### config.mk
export PLATFORM = asap7
export DESIGN_NAME = mem_access_unit
export DESIGN_NICKNAME = d
export VERILOG_FILES = /design/src/rtl/mem_access_unit.sv
export SDC_FILE = /design/constraint.sdc
export NUM_CORES = 1
export LEC_CHECK = 0
export BUFFER_PORTS_ARGS = -buffer_cell BUFx3_ASAP7_75t_R
export CAP_MARGIN = 20
export CORE_ASPECT_RATIO = 1.4
export CORE_MARGIN = 1.2
export CORE_UTILIZATION = 51
export CORNER = BC
export DETAILED_ROUTE_END_ITERATION = 7
export HOLD_SLACK_MARGIN = 15.0
export PLACE_DENSITY = 0.79
export SLEW_MARGIN = 5
export SYNTH_ARGS = -nofsm -noshare
export SYNTH_HDL_FRONTEND = slang
export SYNTH_SLANG_ARGS = --single-unit
### constraint.sdc
# times in ps, capacitances in fF
create_clock -name clk_i -period 216 [get_ports clk_i]
set_clock_uncertainty 15 [all_clocks]
set_input_delay 21.6 -clock clk_i [delete_from_list [all_inputs] [get_ports clk_i]]
set_output_delay 21.6 -clock clk_i [all_outputs]
set_load 0.5 [all_outputs]
### src/rtl/mem_access_unit.sv
// mem_access_unit
//   Load/store sequencer between the memory stage and the wishbone command and
//   response channel. It takes one RISC-V load or store and issues ADDR, READ
//   and WRITE commands. Sub-word stores use read-modify-write. Loads are
//   sign-extended or zero-extended. Illegal funct3 and misaligned requests
//   fail at once. A read response that never arrives ends in a timeout.
//
//   Ports
//     clk_i, reset_i        clock (rising edge), async active-low reset
//     req_valid_i/ready_o   request handshake; ready only while idle
//     req_we_i              1 = store, 0 = load
//     req_funct3_i          RISC-V funct3
//     req_addr_i            byte address
//     req_wdata_i           right-aligned store data
//     done_o                one-cycle completion pulse (also on error)
//     rdata_o               extended load data, held until the next done
//     err_o, err_code_o     failure flag; 01 misaligned, 10 illegal, 11 timeout
//     cmd_stb_o, cmd_word_o command {op, payload}; op 00 ADDR, 01 WRITE, 10 READ
//     cmd_busy_i            master stalls the command
//     rsp_stb_i, rsp_word_i read response, data in the low XLEN bits
//
//   state     | meaning
//   S_IDLE    | waiting for a request
//   S_ADDR    | ADDR command presented
//   S_RD_CMD  | READ command presented
//   S_RD_WAIT | waiting for the read response, timeout running
//   S_WR_CMD  | WRITE command presented
//   S_DONE    | done pulse cycle
module mem_access_unit #(
  parameter int XLEN    = 32,
  parameter int TIMEOUT = 255
) (
  input  logic            clk_i,
  input  logic            reset_i,
  input  logic            req_valid_i,
  output logic            req_ready_o,
  input  logic            req_we_i,
  input  logic [2:0]      req_funct3_i,
  input  logic [XLEN-1:0] req_addr_i,
  input  logic [XLEN-1:0] req_wdata_i,
  output logic            done_o,
  output logic [XLEN-1:0] rdata_o,
  output logic            err_o,
  output logic [1:0]      err_code_o,
  output logic            cmd_stb_o,
  output logic [XLEN+1:0] cmd_word_o,
  input  logic            cmd_busy_i,
  input  logic            rsp_stb_i,
  input  logic [XLEN+1:0] rsp_word_i
);

  localparam int NB   = XLEN / 8;
  localparam int OFFB = $clog2(NB);
  localparam int TW   = (TIMEOUT > 1) ? $clog2(TIMEOUT + 1) : 1;

  localparam logic [1:0] OP_ADDR    = 2'b00;
  localparam logic [1:0] OP_WRITE   = 2'b01;
  localparam logic [1:0] OP_READ    = 2'b10;
  localparam logic [1:0] E_MISALIGN = 2'b01;
  localparam logic [1:0] E_ILLEGAL  = 2'b10;
  localparam logic [1:0] E_TIMEOUT  = 2'b11;

  typedef enum logic [2:0] {
    S_IDLE, S_ADDR, S_RD_CMD, S_RD_WAIT, S_WR_CMD, S_DONE
  } state_e;

  state_e            state_q;
  logic              done_q, err_q, cmd_stb_q, we_q;
  logic [1:0]        err_code_q;
  logic [XLEN-1:0]   rdata_q, wdata_q;
  logic [XLEN+1:0]   cmd_word_q;
  logic [2:0]        f3_q;
  logic [OFFB-1:0]   off_q;
  logic [TW-1:0]     cnt_q;

  logic              req_illegal, req_misalign;
  logic [3:0]        size_mask;
  logic [XLEN-1:0]   rsp_data, rsp_shift, load_ext_d, wdata_shift, merge_d;
  logic              full_width, to_hit;
  logic              unused_rsp_op;

  assign unused_rsp_op = ^rsp_word_i[XLEN+1:XLEN];

  // Request decode on the raw inputs; only sampled while idle.
  always_comb begin
    req_illegal = 1'b1;
    if (req_we_i) begin
      case (req_funct3_i)
        3'b000, 3'b001, 3'b010: req_illegal = 1'b0;
        3'b011:                 req_illegal = (XLEN != 64);
        default:                req_illegal = 1'b1;
      endcase
    end else begin
      case (req_funct3_i)
        3'b000, 3'b001, 3'b010, 3'b100, 3'b101: req_illegal = 1'b0;
        3'b011, 3'b110:                         req_illegal = (XLEN != 64);
        default:                                req_illegal = 1'b1;
      endcase
    end
    size_mask    = (4'd1 << req_funct3_i[1:0]) - 4'd1;
    req_misalign = |(req_addr_i[2:0] & size_mask[2:0]);
  end

  assign rsp_data   = rsp_word_i[XLEN-1:0];
  assign rsp_shift  = rsp_data >> {off_q, 3'b000};
  assign full_width = (int'(f3_q[1:0]) == OFFB);
  assign to_hit     = (TIMEOUT != 0) && (cnt_q == TW'(TIMEOUT - 1));

  always_comb begin
    case (f3_q)
      3'b000:  load_ext_d = XLEN'($signed(rsp_shift[7:0]));
      3'b001:  load_ext_d = XLEN'($signed(rsp_shift[15:0]));
      3'b010:  load_ext_d = XLEN'($signed(rsp_shift[31:0]));
      3'b100:  load_ext_d = XLEN'(rsp_shift[7:0]);
      3'b101:  load_ext_d = XLEN'(rsp_shift[15:0]);
      3'b110:  load_ext_d = XLEN'(rsp_shift[31:0]);
      default: load_ext_d = rsp_shift;
    endcase
  end

  // Replace only the byte lanes covered by the store; keep the rest of the read word.
  always_comb begin
    wdata_shift = wdata_q << {off_q, 3'b000};
    merge_d     = rsp_data;
    for (int b = 0; b < NB; b++) begin
      if ((b >= int'(off_q)) && (b < int'(off_q) + (1 << f3_q[1:0])))
        merge_d[b*8 +: 8] = wdata_shift[b*8 +: 8];
    end
  end

  always_ff @(posedge clk_i or negedge reset_i) begin
    if (!reset_i) begin
      state_q    <= S_IDLE;
      done_q     <= 1'b0;
      err_q      <= 1'b0;
      err_code_q <= '0;
      rdata_q    <= '0;
      cmd_stb_q  <= 1'b0;
      cmd_word_q <= '0;
      cnt_q      <= '0;
      we_q       <= 1'b0;
      f3_q       <= '0;
      off_q      <= '0;
      wdata_q    <= '0;
    end else begin
      done_q <= 1'b0;
      case (state_q)
        S_IDLE: begin
          if (req_valid_i) begin
            we_q    <= req_we_i;
            f3_q    <= req_funct3_i;
            off_q   <= req_addr_i[OFFB-1:0];
            wdata_q <= req_wdata_i;
            if (req_illegal || req_misalign) begin
              done_q     <= 1'b1;
              err_q      <= 1'b1;
              err_code_q <= req_illegal ? E_ILLEGAL : E_MISALIGN;
              state_q    <= S_DONE;
            end else begin
              cmd_stb_q  <= 1'b1;
              cmd_word_q <= {OP_ADDR, req_addr_i & ~XLEN'(NB - 1)};
              state_q    <= S_ADDR;
            end
          end
        end
        S_ADDR: begin
          if (!cmd_busy_i) begin
            if (we_q && full_width) begin
              cmd_word_q <= {OP_WRITE, wdata_q};
              state_q    <= S_WR_CMD;
            end else begin
              cmd_word_q <= {OP_READ, {XLEN{1'b0}}};
              state_q    <= S_RD_CMD;
            end
          end
        end
        S_RD_CMD: begin
          if (!cmd_busy_i) begin
            cmd_stb_q  <= 1'b0;
            cmd_word_q <= '0;
            cnt_q      <= '0;
            state_q    <= S_RD_WAIT;
          end
        end
        S_RD_WAIT: begin
          // A response arriving on the terminal count still wins.
          if (rsp_stb_i) begin
            if (we_q) begin
              cmd_stb_q  <= 1'b1;
              cmd_word_q <= {OP_WRITE, merge_d};
              state_q    <= S_WR_CMD;
            end else begin
              rdata_q    <= load_ext_d;
              err_q      <= 1'b0;
              err_code_q <= '0;
              done_q     <= 1'b1;
              state_q    <= S_DONE;
            end
          end else if (to_hit) begin
            done_q     <= 1'b1;
            err_q      <= 1'b1;
            err_code_q <= E_TIMEOUT;
            state_q    <= S_DONE;
          end else begin
            cnt_q <= cnt_q + 1'b1;
          end
        end
        S_WR_CMD: begin
          if (!cmd_busy_i) begin
            cmd_stb_q  <= 1'b0;
            cmd_word_q <= '0;
            err_q      <= 1'b0;
            err_code_q <= '0;
            done_q     <= 1'b1;
            state_q    <= S_DONE;
          end
        end
        S_DONE:  state_q <= S_IDLE;
        default: state_q <= S_IDLE;
      endcase
    end
  end

  assign req_ready_o = (state_q == S_IDLE);
  assign done_o      = done_q;
  assign rdata_o     = rdata_q;
  assign err_o       = err_q;
  assign err_code_o  = err_code_q;
  assign cmd_stb_o   = cmd_stb_q;
  assign cmd_word_o  = cmd_word_q;

endmodule

==> results.md, run 1 <==
- Y dimension of the die: 19.9 µm
- Count of pins over their slew limit: 0
- Buffer cell driving the clock tree root: BUFx4_ASAP7_75t_R
- Worst vdd ir: 14.3 mV
- ANT cells: 0
- Setup repair after global routing missed its margin: yes
- Detailed-route wire length per cell: 2.55 µm
- Later-pin clock latency in the skew report: 69 ps
- Shortest clock period the worst path allows after layout: 241 ps
- Synth-to-layout area growth: 65.8%
- Total CTS buffers: 17
- Most common cell in the netlist: INVx1_ASAP7_75t_R
- Leakage power figure: 108 nW
- Status: finished, violations left
- Total area of sequential cells: 45.5 µm²
- Final cycle utilization of the critical path: 112%
- Top cells by area in the synthesized netlist: DFFASRHQNx1_ASAP7_75t_R (41%), AO21x1_ASAP7_75t_R (8.2%), OA211x2_ASAP7_75t_R (6.1%), NAND2x1_ASAP7_75t_R (5.7%), INVx1_ASAP7_75t_R (5.3%)
- Final antenna-violating net count: 0
- # DRC: 0
- Standard-cell rows: between 60 and 70
- Largest area contributor in the netlist: DFFASRHQNx1_ASAP7_75t_R
- Final setup vio count: 113
- Count of input and output buffers: 176
- Worst Tran Pin Value: 143 ps
- All-Layer GR Usage: between 10% and 20%
- Kind of critical path: reg -> reg
- I/O pin count: between 150 and 200
- Max Fclk: 4.15 GHz
- Average instance area after synthesis: between 0.1 and 0.15 µm²
- Cell Area, Synth: 112 µm²
- Wire length of the first global-routing pass: roughly 5.3 mm
- Critical path data required time: between 200 and 300 ps
- DRC violation total after the first TritonRoute iteration: 451
- Die ar.: slightly below 300 µm²
- Multi-input logic area: 57.5 µm²
- Yosys warning count: 1
- Critical path startpoint category: flip-flop
- Post-detailed-placement cell area: 140 µm²
- Number of clock sinks seen by CTS: 120
- Worst Setup End Kind: flip-flop
- Setup slack of the critical path after layout: -25.0 ps
- Primary flip-flop cell chosen by synthesis mapping: DFFASRHQNx1_ASAP7_75t_R
- Number of synthesized register bits: 120
- Worst slack after detailed placement: -29.2 ps
- Clock-pin slew reported for the worst setup and hold paths after clock tree synthesis: 14 ps
- Final count of hold timing violations: 0
- Most used standard cells in the synthesized netlist: INVx1_ASAP7_75t_R (135), DFFASRHQNx1_ASAP7_75t_R (120), AO21x1_ASAP7_75t_R (105), NAND2x1_ASAP7_75t_R (73), OA211x2_ASAP7_75t_R (59)
- Fraction of synthesized cell area taken by the top area cell type: 40.6%
- Number of global-route vias before repair: ~10k
- Synth async-reset ratio: 100%
- Sequential fraction of the synthesis area: 40.6%
- Remaining max-slew budget at the tightest pin: 55.3%
- Proportion of layout cells with a drive suffix above 1: between 50 and 60%
- Worst hold-check path type: in -> reg
- Routed M2 length: 1.17 mm
- PD cells: 41100 mW/mm²
- Fill cells: 740
- GRT Residual Overflow: 0
- Register-to-register setup slack: -25 ps
- Die boundary width: 14.9 µm
- Cell count after synthesis: 847
- Smallest hold slack: approximately 14 ps
- Number of buffers between clock root and the deepest sink: 2
- Number of nets in the final layout: 1787
- Detail Route M4 WL: 625 µm
- Std-Cell Core Area: 216 µm²
- Initial standard-cell utilization of the core: 52.0%
- Fin area: 186 µm²
- Sum of negative setup slack: -1281 ps
- Number of levels in the clock H-tree: 4
- CP arrival: 285 ps
- Max-cap check violation count: 0
- Power after layout: 0.00765 W
- Violated checks: negative setup slack
- Vias: 13.2k
- Crit-path max FO: 6
- Largest net degree at the start of global routing: 36
- Routed M3 length: 2.49 mm
- Final Routed Wirelength: approximately 4.6 mm
- Vias per std cell: 7.23
- Post-detailed-placement half-perimeter wirelength: 2.35 mm
- RePlAce Congestion: slightly above 0.6
- Drt pass-1 iters: 4
- Clock tree from TritonCTS: built
- Number of distinct library cells after synthesis: 37
-- report_power, final --
group          switching [W]  total [W]  internal [W]
Combinational        0.00223    0.00487       0.00264
Sequential          0.000435    0.00185       0.00142
Clock               0.000436   0.000925      0.000489
-- registers in the layout, indices dropped and copies added (netlist names), 2 cells and up --
| register | flops |
|---|---|
| rdata_o | 32 |
| f3_q | 3 |
| err_code_o | 2 |
| state_q | 3 |
| cmd_word_o | 34 |
| wdata_q | 32 |
| off_q | 2 |
| cnt_q | 8 |
-- stage by stage --
| stage | util [%] | instances |
|---|---|---|
| after floorplan | - | 966 |
| after global placement | 64.9 | 1288 |
| after detailed placement | 64.9 | 1288 |
| after CTS | 78.0 | 1611 |
| after global routing | 86.2 | 1821 |
| final | 86.2 | 1821 |
-- cell families (layout without fill, tap and decap cells) --
kind of cell           Yosys count  count (layout)  synth area share [%]
AO/OA/AOI/OAI                  313             314                  32.1
AND/OR/NAND/NOR                209             211                  16.6
buffers and inverters          198             922                  9.82
flip-flops                     120             120                  40.6
XOR/XNOR                         6               6                 0.859
other                            1             120                0.0390
-- per-layer routing --
metal	share of wire [%]	global-route usage, %
M7	0.065	0
M6	0.065	0
M5	7.6	5.22
M4	13	3.61
M3	54	31.5
M2	25	28.7
-- placed cells by master, fill, tap and decap left out, types with 9 or more instances in the layout --
cell type                instances
AND2x2_ASAP7_75t_R              42
AND3x1_ASAP7_75t_R              10
AO21x1_ASAP7_75t_R             104
AO221x1_ASAP7_75t_R             12
AO32x1_ASAP7_75t_R              18
AOI21x1_ASAP7_75t_R             11
AOI22x1_ASAP7_75t_R             16
BUFx10_ASAP7_75t_R              16
BUFx2_ASAP7_75t_R              468
BUFx3_ASAP7_75t_R              235
BUFx6f_ASAP7_75t_R              40
DFFASRHQNx1_ASAP7_75t_R        120
INVx1_ASAP7_75t_R              131
INVx5_ASAP7_75t_R               10
NAND2x1_ASAP7_75t_R             64
NAND2x2_ASAP7_75t_R              9
NOR2x1_ASAP7_75t_R              35
OA211x2_ASAP7_75t_R             60
OA21x2_ASAP7_75t_R              39
OA22x2_ASAP7_75t_R              17
OR3x1_ASAP7_75t_R               19
TIEHIx1_ASAP7_75t_R            120
-- repair_timing --
item / CTS / global route
hold buffers: 270 / 197
setup buffers: 13 / 8
endpoints found under the hold margin: 236 / 71
endpoints found under the setup margin: 74 / 117
gates resized for setup: 45 / 38
pin swaps: 13 / 19
cloned: 8 / 5
-- final timing paths --
kind	start	end	cells past startpoint
worst min-delay path	rsp_word_i[17]	rdata_o[9]	7
max in group asynchronous	reset_i	wdata_q[10]	7
worst max-delay path	state_q[2]	cmd_word_o[0]	8
worst min register to register	err_code_o[1]	err_code_o[1]	1
worst max register to register	state_q[2]	cmd_word_o[0]	8
min in group asynchronous	reset_i	wdata_q[24]	7
-- critical path: stages, from the launching register on --
cell and delay (ps):
DFFASRHQNx1_ASAP7_75t_R 46, BUFx3_ASAP7_75t_R 20, XOR2x2_ASAP7_75t_R 19, AO32x1_ASAP7_75t_R 24, OR4x2_ASAP7_75t_R 33, BUFx6f_ASAP7_75t_R 17, BUFx2_ASAP7_75t_R 20, AO221x1_ASAP7_75t_R 24
OA21x2_ASAP7_75t_R 14
-- layout make-up --
class | instances | area share (%)
Timing Repair Buffer | 754 | 33.9
Multi-Input combinational cell | 531 | 30.9
Sequential cell | 120 | 24.5
Inverter | 136 | 3.29
Tie cell | 120 | 2.82
Tap cell | 128 | 2.01
Clock buffer | 17 | 1.81
Clock inverter | 15 | 0.769
No activity file was read; power rests on OpenSTA's default activity.
==> inputs of run 2 (changes only) <==
--- a/config.mk
+++ b/config.mk
@@ -6,14 +6,14 @@
 export NUM_CORES = 1
 export LEC_CHECK = 0
 export BUFFER_PORTS_ARGS = -buffer_cell BUFx3_ASAP7_75t_R
-export CAP_MARGIN = 20
 export CORE_ASPECT_RATIO = 1.4
 export CORE_MARGIN = 1.2
 export CORE_UTILIZATION = 51
 export CORNER = BC
 export DETAILED_ROUTE_END_ITERATION = 7
-export HOLD_SLACK_MARGIN = 15.0
+export HOLD_SLACK_MARGIN = 8.0
 export PLACE_DENSITY = 0.79
+export SETUP_SLACK_MARGIN = 15.0
 export SLEW_MARGIN = 5
 export SYNTH_ARGS = -nofsm -noshare
 export SYNTH_HDL_FRONTEND = slang
==> results.md, run 2 (same netlist as run 1, synthesis figures left out) <==
- Crit-path max FO: 5
- Smallest hold slack: between 10 and 15 ps
- Number of global-route vias before repair: 10.6k
- # DRC: 0
- Final cycle utilization of the critical path: 114%
- Setup slack of the critical path after layout: -30.1 ps
- Die ar.: 298 µm²
- Fill cells: 762
- Leakage power figure: between 100 and 150 nW
- Clock-pin slew reported for the worst setup and hold paths after clock tree synthesis: 12 ps
- Largest net degree at the start of global routing: 32
- Total area of sequential cells: 45.5 µm²
- Source of the worst register-to-register timing path: state_q[1]
- All-Layer GR Usage: 15.1%
- Max-cap check violation count: 0
- Setup repair after global routing missed its margin: yes
- GRT Residual Overflow: 0
- Register-to-register setup slack: -30 ps
- Post-detailed-placement half-perimeter wirelength: 2.36 mm
- Final setup vio count: 64
- Detail Route M4 WL: 637 µm
- Power share of the clock group: approximately 12%
- Vias: ~13k
- Number of flip-flops in the largest register: 34
- CP arrival: ~280 ps
- Series of cell instances along the critical path: BUFx3, XOR2x2, AO32x1, OR4x2, BUFx6f, NAND2x1, OA31x2
- Drt pass-1 iters: 4
- Buffer cell driving the clock tree root: BUFx4_ASAP7_75t_R
- Status: finished, violations left
- Sequential fraction of design power: 24.1%
- Y dimension of the die: 19.9 µm
- Worst hold-check path type: in -> reg
- Routed M2 length: 1.14 mm
- Standard-cell rows: between 60 and 70
- Shortest clock period the worst path allows after layout: around 250 ps
- Worst Setup End Kind: flip-flop
- Wire length of the first global-routing pass: 5.60 mm
- Switching pwr: 0.00312 W
- Fin util: 84.6%
- Routed M3 length: 2.34 mm
- Std-Cell Core Area: 216 µm²
- Number of clock sinks seen by CTS: 120
- Proportion of total power due to net switching: 40.5%
- Worst vdd ir: 15.1 mV
- Critical path startpoint category: flip-flop
- PD cells: 42200 mW/mm²
- Leading cell types in the layout, fill and taps excluded: BUFx2_ASAP7_75t_R (383), BUFx3_ASAP7_75t_R (236), INVx1_ASAP7_75t_R (131)
- Number of nets in the final layout: 1714
- Later-pin clock latency in the skew report: 64 ps
- Count of input and output buffers: approximately 180
- I/O pin count: 179
- Worst slack after detailed placement: -29.8 ps
- Max Fclk: 4.06 GHz
- Remaining max-slew budget at the tightest pin: between 60% and 70%
- Violated checks: negative setup slack
- RePlAce Congestion: 0.627
- Combinational share of power: 63.8%
- Number of levels in the clock H-tree: 4
- Kind of critical path: reg -> reg
- Number of buffers between clock root and the deepest sink: 2
- Final count of hold timing violations: 0
- Clock tree from TritonCTS: built
- Detailed-route wire length per cell: 2.53 µm
- Number of cells on the worst reg-to-reg path: 7
- Worst Tran Pin Value: 109 ps
- Critical path's slowest cell: OR4x2_ASAP7_75t_R
- Final Routed Wirelength: 4.43 mm
- Highest cell delay on the worst timing path: around 44 ps
- Setup crit start: state_q[1]
- Count of pins over their slew limit: 0
- Die boundary width: between 10 and 15 µm
- Critical path data required time: ~250 ps
- Initial standard-cell utilization of the core: 52.0%
- Final antenna-violating net count: 0
- Multi-input logic area: about 59 µm²
- Proportion of layout cells with a drive suffix above 1: 58.1%
- Total CTS buffers: 17
- ANT cells: 0
- Sum of negative setup slack: -990 ps
- Synth-to-layout area growth: 62.7%
- DRC violation total after the first TritonRoute iteration: 487
- Internal cell power: 0.00457 W
- Most common library cell in the layout ignoring fill and taps: BUFx2_ASAP7_75t_R
- Critical path endpoint: cmd_word_o[23]
- Endpoint of the worst-slack reg-to-reg timing path: cmd_word_o[23]
- Vias per std cell: 7.24
[run 2: cell count changes in the layout (fill, tap and decap cells not counted), sizes merged]
| cell | before | now |
|---|---|---|
| BUF | 771 | 698 |
| INV | 151 | 149 |
| OA211 | 60 | 61 |
| OR4 | 10 | 11 |
[run 2: worst min path at each step]
stage               startpoint              to  slack, ps  cells past startpoint
2_1_floorplan          reset_i       cmd_stb_o        -10                      0
3_3_place_gp           reset_i     rdata_o[27]         16                      1
3_5_place_dp           reset_i      rdata_o[5]         17                      1
4_1_cts        req_wdata_i[19]     wdata_q[19]        -22                      4
5_1_grt         req_addr_i[24]  cmd_word_o[24]          8                      6
6_report        rsp_word_i[21]     rdata_o[13]         11                      7
[run 2: final cells by class]
class                           count  area share, %
Clock buffer                       19           2.04
Sequential cell                   120           24.9
Clock inverter                     13          0.632
Multi-Input combinational cell    533           32.1
Tap cell                          128           2.05
Inverter                          136           3.37
Tie cell                          120           2.88
Timing Repair Buffer              679           32.0
[run 2: per-stage QoR]
stage / cells / total power, W / cell area, µm²
after floorplan: 966 / 0.00478 / 118
after global placement: 1279 / 0.00564 / 139
after detailed placement: 1279 / 0.00568 / 139
after CTS: 1622 / 0.00715 / 170
after global routing: 1748 / 0.00783 / 182
final: 1748 / 0.00769 / 182
[run 2: per-layer routing]
metal / global-route usage, % / share of wire (%) / vias up
M5: 5.04 / 6.9 / 11
M1: - / - / 4333
M6: 0 / 0.20 / 0
M3: 34.2 / 53 / 1464
M4: 4.36 / 14 / 299
M2: 29.6 / 26 / 6556
M7: 0 / 0 / -
[run 2: power by group through the flow]
stage,Clock [W],Combinational (W),Sequential [W]
floorplan,0,0.00304,0.00174
global placement,0,0.00382,0.00181
detailed placement,0,0.00387,0.00181
CTS,0.000917,0.00444,0.00179
global route,0.000957,0.00500,0.00187
finish,0.000932,0.00490,0.00185
[run 2: repair_timing]
item / in CTS / in global routing
gates resized for setup: 70 / 47
pin swaps: 41 / 14
hold endpoints to repair: 231 / 66
cloned: 15 / 3
setup endpoints to repair: 119 / 119
setup buffers: 24 / 13
hold buffers: 272 / 110
[run 2: worst max-delay path: cells and delay by family (launching register included)]
kind | cells | cell delay, ps
and+or+nand+nor | 2 | 55
DFF | 1 | 43
xor gates and xnor gates | 1 | 19
buffers and inverters | 2 | 42
AOI/OAI and AO/OA | 2 | 53
==> inputs of run 3 (changes only) <==
--- a/config.mk
+++ b/config.mk
@@ -5,14 +5,15 @@
 export SDC_FILE = /design/constraint.sdc
 export NUM_CORES = 1
 export LEC_CHECK = 0
+export ABC_AREA = 1
 export BUFFER_PORTS_ARGS = -buffer_cell BUFx3_ASAP7_75t_R
 export CORE_ASPECT_RATIO = 1.4
 export CORE_MARGIN = 1.2
-export CORE_UTILIZATION = 51
+export CORE_UTILIZATION = 52
 export CORNER = BC
 export DETAILED_ROUTE_END_ITERATION = 7
 export HOLD_SLACK_MARGIN = 8.0
-export PLACE_DENSITY = 0.79
+export PLACE_DENSITY_LB_ADDON = 0.3
 export SETUP_SLACK_MARGIN = 15.0
 export SLEW_MARGIN = 5
 export SYNTH_ARGS = -nofsm -noshare
==> constraint.sdc (replaced) <==
# times in ps, capacitances in fF
create_clock -name clk_i -period 265 [get_ports clk_i]
set_clock_uncertainty 15 [all_clocks]
set_input_delay 26.5 -clock clk_i [delete_from_list [all_inputs] [get_ports clk_i]]
set_output_delay 26.5 -clock clk_i [all_outputs]
set_load 0.5 [all_outputs]
==> results.md, run 3 <==
- Status: finished, final reports clean
- Clock-pin slew reported for the worst setup and hold paths after clock tree synthesis: 12 ps
- Largest area contributor in the netlist: DFFASRHQNx1_ASAP7_75t_R
- Number of levels in the clock H-tree: 4
- Die boundary width: 15.5 µm
- Critical path data required time: 299 ps
- Primary flip-flop cell chosen by synthesis mapping: DFFASRHQNx1_ASAP7_75t_R
- Shortest clock period the worst path allows after layout: 249 ps
- ANT cells: 0
- Drt pass-1 iters: 4
- Routed M2 length: 1.12 mm
- Max Fclk: 4.01 GHz
- Hold Path Depth: 7
- Crit-path max FO: 31
- Series of cell instances along the critical path: BUFx6f, NAND2x1, AND3x1, AO21x1, BUFx2, NOR2x1, BUFx2, OAI21x1
- All-Layer GR Usage: between 10% and 20%
- Number of synthesized register bits: 120
- Area share of and/or/nand/nor cells after synthesis: 22.6%
- Vias per std cell: 6.51
- Setup repair after global routing missed its margin: yes
- Final count of hold timing violations: 0
- Number of cells on the worst reg-to-reg path: 8
- Crit path buffers/inverters: 3
- Remaining max-slew budget at the tightest pin: 45.1%
- Most common library cell in the layout ignoring fill and taps: BUFx2_ASAP7_75t_R
- Sequential fraction of the synthesis area: 36.5%
- Worst slack after detailed placement: 12.7 ps
- Number of nets in the final layout: between 1.5k and 2k
- Post-synthesis xor/xnor area fraction: 0.515%
- Area fraction in compound gates after synthesis: 31.2%
- Worst Tran Pin Value: 176 ps
- Routed M3 length: 2.02 mm
- Register-to-register setup slack: 16 ps
- Count of input and output buffers: 176
- Later-pin clock latency in the skew report: ~64 ps
- Die ar.: 320 µm²
- PD cells: 32200 mW/mm²
- Synthesized-area fraction occupied by adder cells: 0%
- Average instance area after synthesis: 0.127 µm²
- Final antenna-violating net count: 0
- Depth of the critical timing path with buffers and inverters included: 8
- Synth async-reset ratio: 100%
- Number of flip-flops in the largest register: 34
- Final cycle utilization of the critical path: between 90% and 100%
- Power after layout: approximately 0.0059 W
- Vias: 11.8k
- Sum of negative setup slack: 0 ps
- DRC violation total after the first TritonRoute iteration: 207
- Final setup vio count: 0
- Largest net degree at the start of global routing: 48
- Setup slack of the critical path after layout: 15.9 ps
- Final Routed Wirelength: 3.67 mm
- Proportion of layout cells with a drive suffix above 1: 46.9%
- Number of buffers between clock root and the deepest sink: 2
- Detailed-route wire length per cell: 2.03 µm
- Std-Cell Core Area: 235 µm²
- Detail Route M4 WL: about 400 µm
- I/O pin count: between 150 and 200
- Most used standard cells in the synthesized netlist: INVx1_ASAP7_75t_R (137), DFFASRHQNx1_ASAP7_75t_R (120), OAI21x1_ASAP7_75t_R (114), NAND2x1_ASAP7_75t_R (104), NOR2x1_ASAP7_75t_R (83)
- Synth-to-layout area growth: 46.2%
- Leading cell types in the layout, fill and taps excluded: BUFx2_ASAP7_75t_R (385), BUFx3_ASAP7_75t_R (196), INVx1_ASAP7_75t_R (136)
- Kind of critical path: reg -> reg
- Cell Area, Synth: 124 µm²
- GRT Residual Overflow: 0
- Number of clock sinks seen by CTS: 120
- Wire length of the first global-routing pass: about 5.3 mm
- Cell count after synthesis: 982
- Highest cell delay on the worst timing path: ~48 ps
- RePlAce Congestion: 0.571
- Leakage power figure: 102 nW
- Post-detailed-placement half-perimeter wirelength: approximately 2.4 mm
- Yosys warning count: 1
- Clock tree from TritonCTS: built
- Worst Setup End Kind: flip-flop
- Critical path's slowest cell: DFFASRHQNx1_ASAP7_75t_R
- Highest routing layer actually used: M6
- Y dimension of the die: roughly 21 µm
- Worst vdd ir: 12.1 mV
- Worst hold-check path type: in -> reg
- Number of global-route vias before repair: 10.4k
- Dominant combinational cell family by area after synthesis: compound AO/OA/AOI/OAI gates
- Max-cap check violation count: 0
- Most common cell in the netlist: INVx1_ASAP7_75t_R
- CP delay by family, top: simple AND/OR/NAND/NOR gates
- Fraction of synthesized cell area taken by the top area cell type: 36.5%
- Count of pins over their slew limit: 0
- Standard-cell rows: 67
- Total CTS buffers: 17
- CP arrival: 283 ps
- Top cells by area in the synthesized netlist: DFFASRHQNx1_ASAP7_75t_R (37%), OAI21x1_ASAP7_75t_R (11%), NAND2x1_ASAP7_75t_R (7.3%), AOI21x1_ASAP7_75t_R (6.7%), NOR2x1_ASAP7_75t_R (5.8%)
- Critical path startpoint category: flip-flop
- # DRC: 0
- Library cell appearing most often on the critical path: BUFx2_ASAP7_75t_R
- Buffer cell driving the clock tree root: BUFx4_ASAP7_75t_R
- Initial standard-cell utilization of the core: approximately 53%
- Number of distinct library cells after synthesis: 31
[run 3: changes by cell type after synthesis, sizes merged, moves of 11 or more]
cell and change:
OA211 -59, NAND2 +36, AO32 -19, AND3 +20, OA21 +29, AOI21 +60
OR3 -19, AOI22 -11, NOR2 +44, AO221 -12, AO21 -25, OAI21 +108
NAND3 +14
[run 3: final timing paths]
kind | start | end
worst min register to register | rdata_o[11] | rdata_o[11]
worst max register to register | off_q[0] | cmd_word_o[2]
max in group asynchronous | reset_i | cmd_word_o[27]
min in group asynchronous | reset_i | f3_q[1]
worst max-delay path | off_q[0] | cmd_word_o[2]
worst min-delay path | rsp_word_i[23] | rdata_o[23]
[run 3: stage by stage]
step	hold WS (ps)	util, %	std cells	instance area (µm²)
2_1_floorplan	-5.40	-	1101	130
3_5_place_dp	24.8	62.6	1383	147
5_1_grt	8.03	77.3	1808	182
6_report	9.70	77.3	1808	182
3_3_place_gp	24.9	62.6	1383	147
4_1_cts	-25.0	73.9	1704	174
[run 3: worst reg2reg max path, delay by kind of cell (launching register included)]
kind | cells | stage delay [ps]
simple gates | 3 | 86
buf+inv | 3 | 56
flops | 1 | 48
compound gates | 2 | 30
[run 3: area by class of cell]
| cell class | instances | area [µm²] |
|---|---|---|
| clock buffer | 17 | 3.37 |
| clock inverter | 15 | 1.85 |
| fill | 1018 | 53.5 |
| inverter | 143 | 6.44 |
| multi-input combinational | 660 | 67.9 |
| sequential | 120 | 45.5 |
| tap | 134 | 3.91 |
| tie | 120 | 5.25 |
| timing repair buffer | 599 | 47.7 |
[run 3: per-layer routing]
layer  track usage [%]  vias up
M1                   -     4421
M2                27.1     6281
M3                29.2      929
M4                2.99      136
M5                3.48        3
M6                   0        0
M7                   0        -
[run 3: cells by family after synthesis]
| group | Yosys count |
|---|---|
| compound gates | 356 |
| simple gates | 300 |
| buf+inv | 201 |
| flops | 120 |
| xor+xnor | 4 |
| other cells | 1 |
[run 3: timing repair]
action / 4_1_cts / 5_1_grt
endpoints found under the setup margin: 12 / 55
gates resized for setup: 3 / 6
hold buffers: 285 / 100
gates cloned: 0 / 0
hold endpoints to repair: 171 / 66
setup buffers: 4 / 4
pin swaps: 0 / 2
[run 3: where the power goes]
group / internal, W / switching, W / leakage, nW
Sequential: 0.00107 / 0.000210 / 13.7
Combinational: 0.00173 / 0.00211 / 84.3
Clock: 0.000396 / 0.000345 / 4.32
